===== src/rtl/sram_arbiter_pkg.sv =====
// Shared widths, logic levels and FSM encodings for the SRAM arbiter slice.
package sram_arbiter_pkg;

  localparam int unsigned AddressLen  = 32;
  localparam int unsigned RegisterLen = 32;

  localparam logic Enable  = 1'b1;
  localparam logic Disable = 1'b0;

  // Arbiter FSM encoding, kept as plain constants for compatibility with older tooling.
  localparam int unsigned StateW     = 2;
  localparam logic [1:0]  StIdle     = 2'd0;
  localparam logic [1:0]  StIssue    = 2'd1;
  localparam logic [1:0]  StComplete = 2'd2;

  // Watchdog counter width; it counts ISSUE cycles of the current transaction.
  localparam int unsigned WdogW = 5;

endpackage


===== src/rtl/sram_arbiter_rr_arbiter2.sv =====
// Two-way round-robin grant logic with a last-grant pointer.
module sram_arbiter_rr_arbiter2 (
  input  logic       clk_i,
  input  logic       rst_i,
  input  logic [1:0] req_i,
  input  logic       advance_i,
  output logic       gnt_valid_o,
  output logic       gnt_idx_o,
  output logic       last_o
);

  logic last_q;

  assign gnt_valid_o = |req_i;
  assign last_o      = last_q;

  // Pick the only requester, or on a tie the one that was not served last.
  always_comb begin
    gnt_idx_o = last_q;
    case (req_i)
      2'b01:   gnt_idx_o = 1'b0;
      2'b10:   gnt_idx_o = 1'b1;
      2'b11:   gnt_idx_o = ~last_q;
      default: gnt_idx_o = last_q;
    endcase
  end

  // Pointer moves only when a grant is taken; resets to 1 so requester 0 wins the first tie.
  always_ff @(posedge clk_i) begin
    if (rst_i) begin
      last_q <= 1'b1;
    end else if (advance_i) begin
      last_q <= gnt_idx_o;
    end
  end

endmodule


===== src/rtl/sram_arbiter.sv =====
// Two-requester front end for the SRAM controller: round-robin grant, latched
// transaction, one-cycle COMPLETE gap and an ISSUE-phase watchdog.
module sram_arbiter
  import sram_arbiter_pkg::*;
#(
  parameter int unsigned TIMEOUT = 31
) (
  input  logic                   clk,
  input  logic                   rst,
  input  logic                   r0_re,
  input  logic                   r0_we,
  input  logic [AddressLen-1:0]  r0_addr,
  input  logic [RegisterLen-1:0] r0_wdata,
  output logic [RegisterLen-1:0] r0_rdata,
  output logic                   r0_ready,
  input  logic                   r1_re,
  input  logic                   r1_we,
  input  logic [AddressLen-1:0]  r1_addr,
  input  logic [RegisterLen-1:0] r1_wdata,
  output logic [RegisterLen-1:0] r1_rdata,
  output logic                   r1_ready,
  output logic                   mem_re,
  output logic                   mem_we,
  output logic [AddressLen-1:0]  mem_addr,
  output logic [RegisterLen-1:0] mem_wdata,
  input  logic [RegisterLen-1:0] mem_rdata,
  input  logic                   mem_ready,
  output logic                   grant,
  output logic                   busy,
  output logic                   timeout_err
);

  // Last ISSUE cycle index before the watchdog fires (counter is 0 in the first cycle).
  localparam logic [WdogW-1:0] WdogLast = WdogW'(TIMEOUT - 1);

  logic                   pend0, pend1;
  logic                   gnt_valid, gnt_idx, last_gnt, grant_now;
  logic [StateW-1:0]      state_q, state_d;
  logic [AddressLen-1:0]  addr_q, addr_d;
  logic [RegisterLen-1:0] wdata_q, wdata_d;
  logic [RegisterLen-1:0] rdata0_q, rdata0_d, rdata1_q, rdata1_d;
  logic                   rd_q, rd_d, wr_q, wr_d, terr_q, terr_d;
  logic [WdogW-1:0]       wdog_q, wdog_d;

  assign pend0     = r0_re | r0_we;
  assign pend1     = r1_re | r1_we;
  assign grant_now = (state_q == StIdle) & gnt_valid;

  sram_arbiter_rr_arbiter2 u_rr (
    .clk_i       (clk),
    .rst_i       (rst),
    .req_i       ({pend1, pend0}),
    .advance_i   (grant_now),
    .gnt_valid_o (gnt_valid),
    .gnt_idx_o   (gnt_idx),
    .last_o      (last_gnt)
  );

  // Next-state: grant and latch in IDLE, wait for mem_ready or watchdog in ISSUE.
  always_comb begin
    state_d  = state_q;
    addr_d   = addr_q;
    wdata_d  = wdata_q;
    rd_d     = rd_q;
    wr_d     = wr_q;
    wdog_d   = wdog_q;
    rdata0_d = rdata0_q;
    rdata1_d = rdata1_q;
    terr_d   = terr_q;
    case (state_q)
      StIdle: begin
        if (gnt_valid) begin
          state_d = StIssue;
          wdog_d  = '0;
          // Read wins when a requester raises both re and we.
          if (gnt_idx) begin
            addr_d  = r1_addr;
            wdata_d = r1_wdata;
            rd_d    = r1_re;
            wr_d    = r1_we & ~r1_re;
          end else begin
            addr_d  = r0_addr;
            wdata_d = r0_wdata;
            rd_d    = r0_re;
            wr_d    = r0_we & ~r0_re;
          end
        end
      end
      StIssue: begin
        // mem_ready in the first ISSUE cycle may be a leftover from the previous access.
        if ((wdog_q != '0) && mem_ready) begin
          state_d = StComplete;
          if (rd_q) begin
            if (last_gnt) rdata1_d = mem_rdata;
            else          rdata0_d = mem_rdata;
          end
        end else if (wdog_q == WdogLast) begin
          state_d = StComplete;
          terr_d  = Enable;
          if (rd_q) begin
            if (last_gnt) rdata1_d = '0;
            else          rdata0_d = '0;
          end
        end else begin
          wdog_d = wdog_q + WdogW'(1);
        end
      end
      StComplete: state_d = StIdle;
      default:    state_d = StIdle;
    endcase
  end

  // State and latched transaction registers with synchronous reset.
  always_ff @(posedge clk) begin
    if (rst) begin
      state_q  <= StIdle;
      addr_q   <= '0;
      wdata_q  <= '0;
      rd_q     <= Disable;
      wr_q     <= Disable;
      wdog_q   <= '0;
      rdata0_q <= '0;
      rdata1_q <= '0;
      terr_q   <= Disable;
    end else begin
      state_q  <= state_d;
      addr_q   <= addr_d;
      wdata_q  <= wdata_d;
      rd_q     <= rd_d;
      wr_q     <= wr_d;
      wdog_q   <= wdog_d;
      rdata0_q <= rdata0_d;
      rdata1_q <= rdata1_d;
      terr_q   <= terr_d;
    end
  end

  assign mem_re      = (state_q == StIssue) & rd_q;
  assign mem_we      = (state_q == StIssue) & wr_q;
  assign mem_addr    = addr_q;
  assign mem_wdata   = wdata_q;
  assign grant       = last_gnt;
  assign busy        = (state_q != StIdle);
  assign timeout_err = terr_q;
  assign r0_rdata    = rdata0_q;
  assign r1_rdata    = rdata1_q;

  // A pending requester is frozen until its own COMPLETE cycle; reset releases everyone.
  assign r0_ready = rst | ~pend0 | ((state_q == StComplete) & ~last_gnt);
  assign r1_ready = rst | ~pend1 | ((state_q == StComplete) & last_gnt);

endmodule

===== config.mk =====
export PLATFORM = ihp-sg13g2
export DESIGN_NAME = sram_arbiter
export DESIGN_NICKNAME = d
export VERILOG_FILES = /design/src/rtl/sram_arbiter_pkg.sv /design/src/rtl/sram_arbiter_rr_arbiter2.sv /design/src/rtl/sram_arbiter.sv
export SDC_FILE = /design/constraint.sdc
export NUM_CORES = 1
export LEC_CHECK = 0
export BUFFER_PORTS_ARGS = -buffer_cell sg13g2_buf_2
export CORE_MARGIN = 24
export CORE_UTILIZATION = 25
export DETAILED_ROUTE_END_ITERATION = 10
export PLACE_DENSITY_LB_ADDON = 0.15
export SYNTH_ARGS = -nofsm -noshare
export SYNTH_HDL_FRONTEND = slang
export SYNTH_SLANG_ARGS = --single-unit

===== constraint.sdc =====
create_clock -name clk -period 1.5 [get_ports clk]
set_input_delay 0.075 -clock clk [delete_from_list [all_inputs] [get_ports clk]]
set_output_delay 0.075 -clock clk [all_outputs]
set_load 0.01 [all_outputs]

==> flow_summary.json <==
{
  "syn_inst": 695,
  "clk_pin_slew_worst_paths_ps": 30,
  "grt_remaining_overflow": 0,
  "cp_num_buf_inv": 3,
  "cts_made_buffers": 49,
  "drc": 0,
  "yosys_warnings": 1,
  "setup_viol": 0,
  "via_per_inst": 4.99,
  "clockBufferDepth": 3,
  "diodes": 0,
  "die_h_um": 274,
  "synthDistinctLibCells": 31,
  "synth_comb_area_leader": "simple AND/OR/NAND/NOR gates",
  "cp.arrival_ps": 1640,
  "drv_fanout": 1,
  "power.total_w": 0.0113,
  "leakage_nw": 2030,
  "core_area_um2": 50200,
  "cts.sinks": 139,
  "crit_fanout": 7,
  "synth_simple_gate_area_share_pct": 24.1,
  "final-seq-area_um2": 6810,
  "clk_latency_ps": 370,
  "final_common_cell": "buf_2",
  "gp_congestion": 0.567,
  "start_util_pct": 25.3,
  "violations": "max-fanout violations",
  "grt_usage_pct": 6.42,
  "fp-row-count": 59,
  "layout_common_cells": "buf_2, tiehi, dfrbpq_1",
  "wl_mm": 36.9,
  "worst_pin_slew_ps": 278,
  "syn_area_um2": 12700,
  "dp.cells": 1169,
  "portBuffers": 301,
  "instances_no_fill": 1357,
  "dr.first_iter.drc_count": 296,
  "cpMaxStageDelayCell": "dlygate4sd3_1",
  "ir_drop_uv": 12100,
  "grt_antenna_before_repair": 0,
  "finalInstanceArea_um2": 20100,
  "min_period_ps": 1400,
  "worstSetupPathType": "flop to flop",
  "grt_max_degree": 17,
  "drt-pass1-iter-count": 4,
  "relSlewSlack_pct": 88.9,
  "tap-cell-count": 0,
  "ioPinCount": 302,
  "status": "finished, violations left",
  "cp_top_family": "buffers and inverters",
  "place_area_um2": 16400,
  "num_vias": 6766,
  "synth_xor_area_share_pct": 0,
  "finalHoldViolations": 0,
  "hold_class": "input pin to flop",
  "wl_per_cell_um": 27.2,
  "synth-compound-area-share_pct": 6.21,
  "cts_tree": "built",
  "yosysSeqAreaShare_pct": 53.5,
  "hpwl_mm": 29.0,
  "synth_seq_cells": 139,
  "die_w_um": 274,
  "grt_pass1_wl_mm": 53.8,
  "cp_cell_sequence": "nor3_2 -> a21oi_2 -> buf_8 -> buf_2 -> mux2_1 -> dlygate4sd3_1 -> nor2_1 -> nor3_1",
  "cpPeakStageDelay_ps": 380,
  "drtAntennaViolNets": 0,
  "post-cts-setup-buffer-count": 0,
  "slew_violations": 0,
  "synthMuxAreaShare_pct": 9.13,
  "grt_pass1_vias": 7384,
  "num-fill-cells": 3146,
  "clock_skew_ps": 7.34,
  "multi_input_area_um2": 5020,
  "cp-start-kind": "flop",
  "cp-end-kind": "flop",
  "min_period_over_period_pct": 93.2,
  "area_growth_pct": 58.1,
  "cap_violations": 0,
  "drive_above_1_share_pct": 28.3,
  "cts-root-buf": "buf_8",
  "h-tree-depth": 5,
  "fin_nets": 1515,
  "die-area_um2": 74800,
  "cellPowerDensity_nw_per_um2": 561,
  "finalSetupTns_ps": 0,
  "grt_setup_unrepaired": "false",
  "syn_area_per_cell_um2": 18.3,
  "post-route-util_pct": 40.0,
  "cp.required_ps": 1750,
  "timing.fmax_ghz": 0.715
}
## through the flow
stage | setup slack [ps] | hold slack, ps
final | 102 | 15.4
after CTS | 18.3 | 0.0884
after floorplan | 431 | 194
after detailed placement | 165 | 269
after global placement | 185 | 271
after global routing | 3.33 | 10.2
## layout make-up
type	instances	share of cell area [%]
sequential	139	33.9
timing repair buffer	522	28.1
tie	139	5.02
inverter	7	0.190
multi-input combinational	490	25.0
clock inverter	11	0.298
clock buffer	49	7.48
## worst min-delay path: cells and delay by family
kind	cells	cell delay (ps)
buffers and inverters	1	60
multiplexers	1	110
AND/OR/NAND/NOR	2	110
## routing by layer
metal	routed length [um]	global-route usage [%]
Metal4	390	0
Metal5	9	0
Metal3	17300	11.0
Metal2	19100	15.1
## synthesized netlist by cell type (all sizes together)
cell type	n	area, um^2
or4	1	14.5
nor2b	7	74.4
nor3	70	642
nor4	4	43.5
nand3b	64	813
nand3	10	90.7
a21o	4	54.4
a22oi	2	21.7
a21oi	9	87.1
tiehi	1	7.26
and2	3	29.0
and3	1	12.7
buf	58	847
nor2	135	983
or2	3	27.2
nand2b	4	36.3
mux2	64	1160
o21ai	69	626
dfrbpq	139	6810
inv	7	38.1
nand4	2	21.8
nand2	38	276
## cells by family (layout without fill, tap and decap cells)
| logic type | after synthesis | in the layout |
|---|---|---|
| other cells | 1 | 139 |
| simple gates | 342 | 342 |
| mux | 64 | 64 |
| buf+inv | 65 | 589 |
| compound gates | 84 | 84 |
| flops | 139 | 139 |
## flip-flops by register name, indices dropped and copies added (netlist names)
name / cells
r0_rdata: 32
u_rr.last_o: 1
wdog_q: 5
timeout_err: 1
mem_addr: 32
r1_rdata: 32
mem_wdata: 32
wr_q: 1
rd_q: 1
state_q: 2
## worst paths after layout
path | slack, ps | startpoint | depth (start not counted) | endpoint
max | 100 | u_rr.last_o$_SDFFE_PP1P_ | 8 | mem_wdata[26]$_SDFFE_PP0P_
min | 20 | r1_addr[12] | 4 | mem_addr[12]$_SDFFE_PP0P_
max reg2reg | 100 | u_rr.last_o$_SDFFE_PP1P_ | 8 | mem_wdata[26]$_SDFFE_PP0P_
min reg2reg | 290 | r1_rdata[25]$_SDFFE_PP0P_ | 2 | r1_rdata[25]$_SDFFE_PP0P_
## power breakdown
group	internal, W	switching (W)	total [W]
logic	0.000785	0.000598	0.00138
registers	0.00528	0.0000711	0.00535
clock network	0.00318	0.00137	0.00455
total	0.00924	0.00204	0.0113
## timing repair
item | 4_1_cts | 5_1_grt
hold buffers | 128 | 0
resized for setup | 0 | 2
setup endpoints to repair | 0 | 9
hold endpoints to repair | 114 | 0
(Power assumes the default switching activity.)
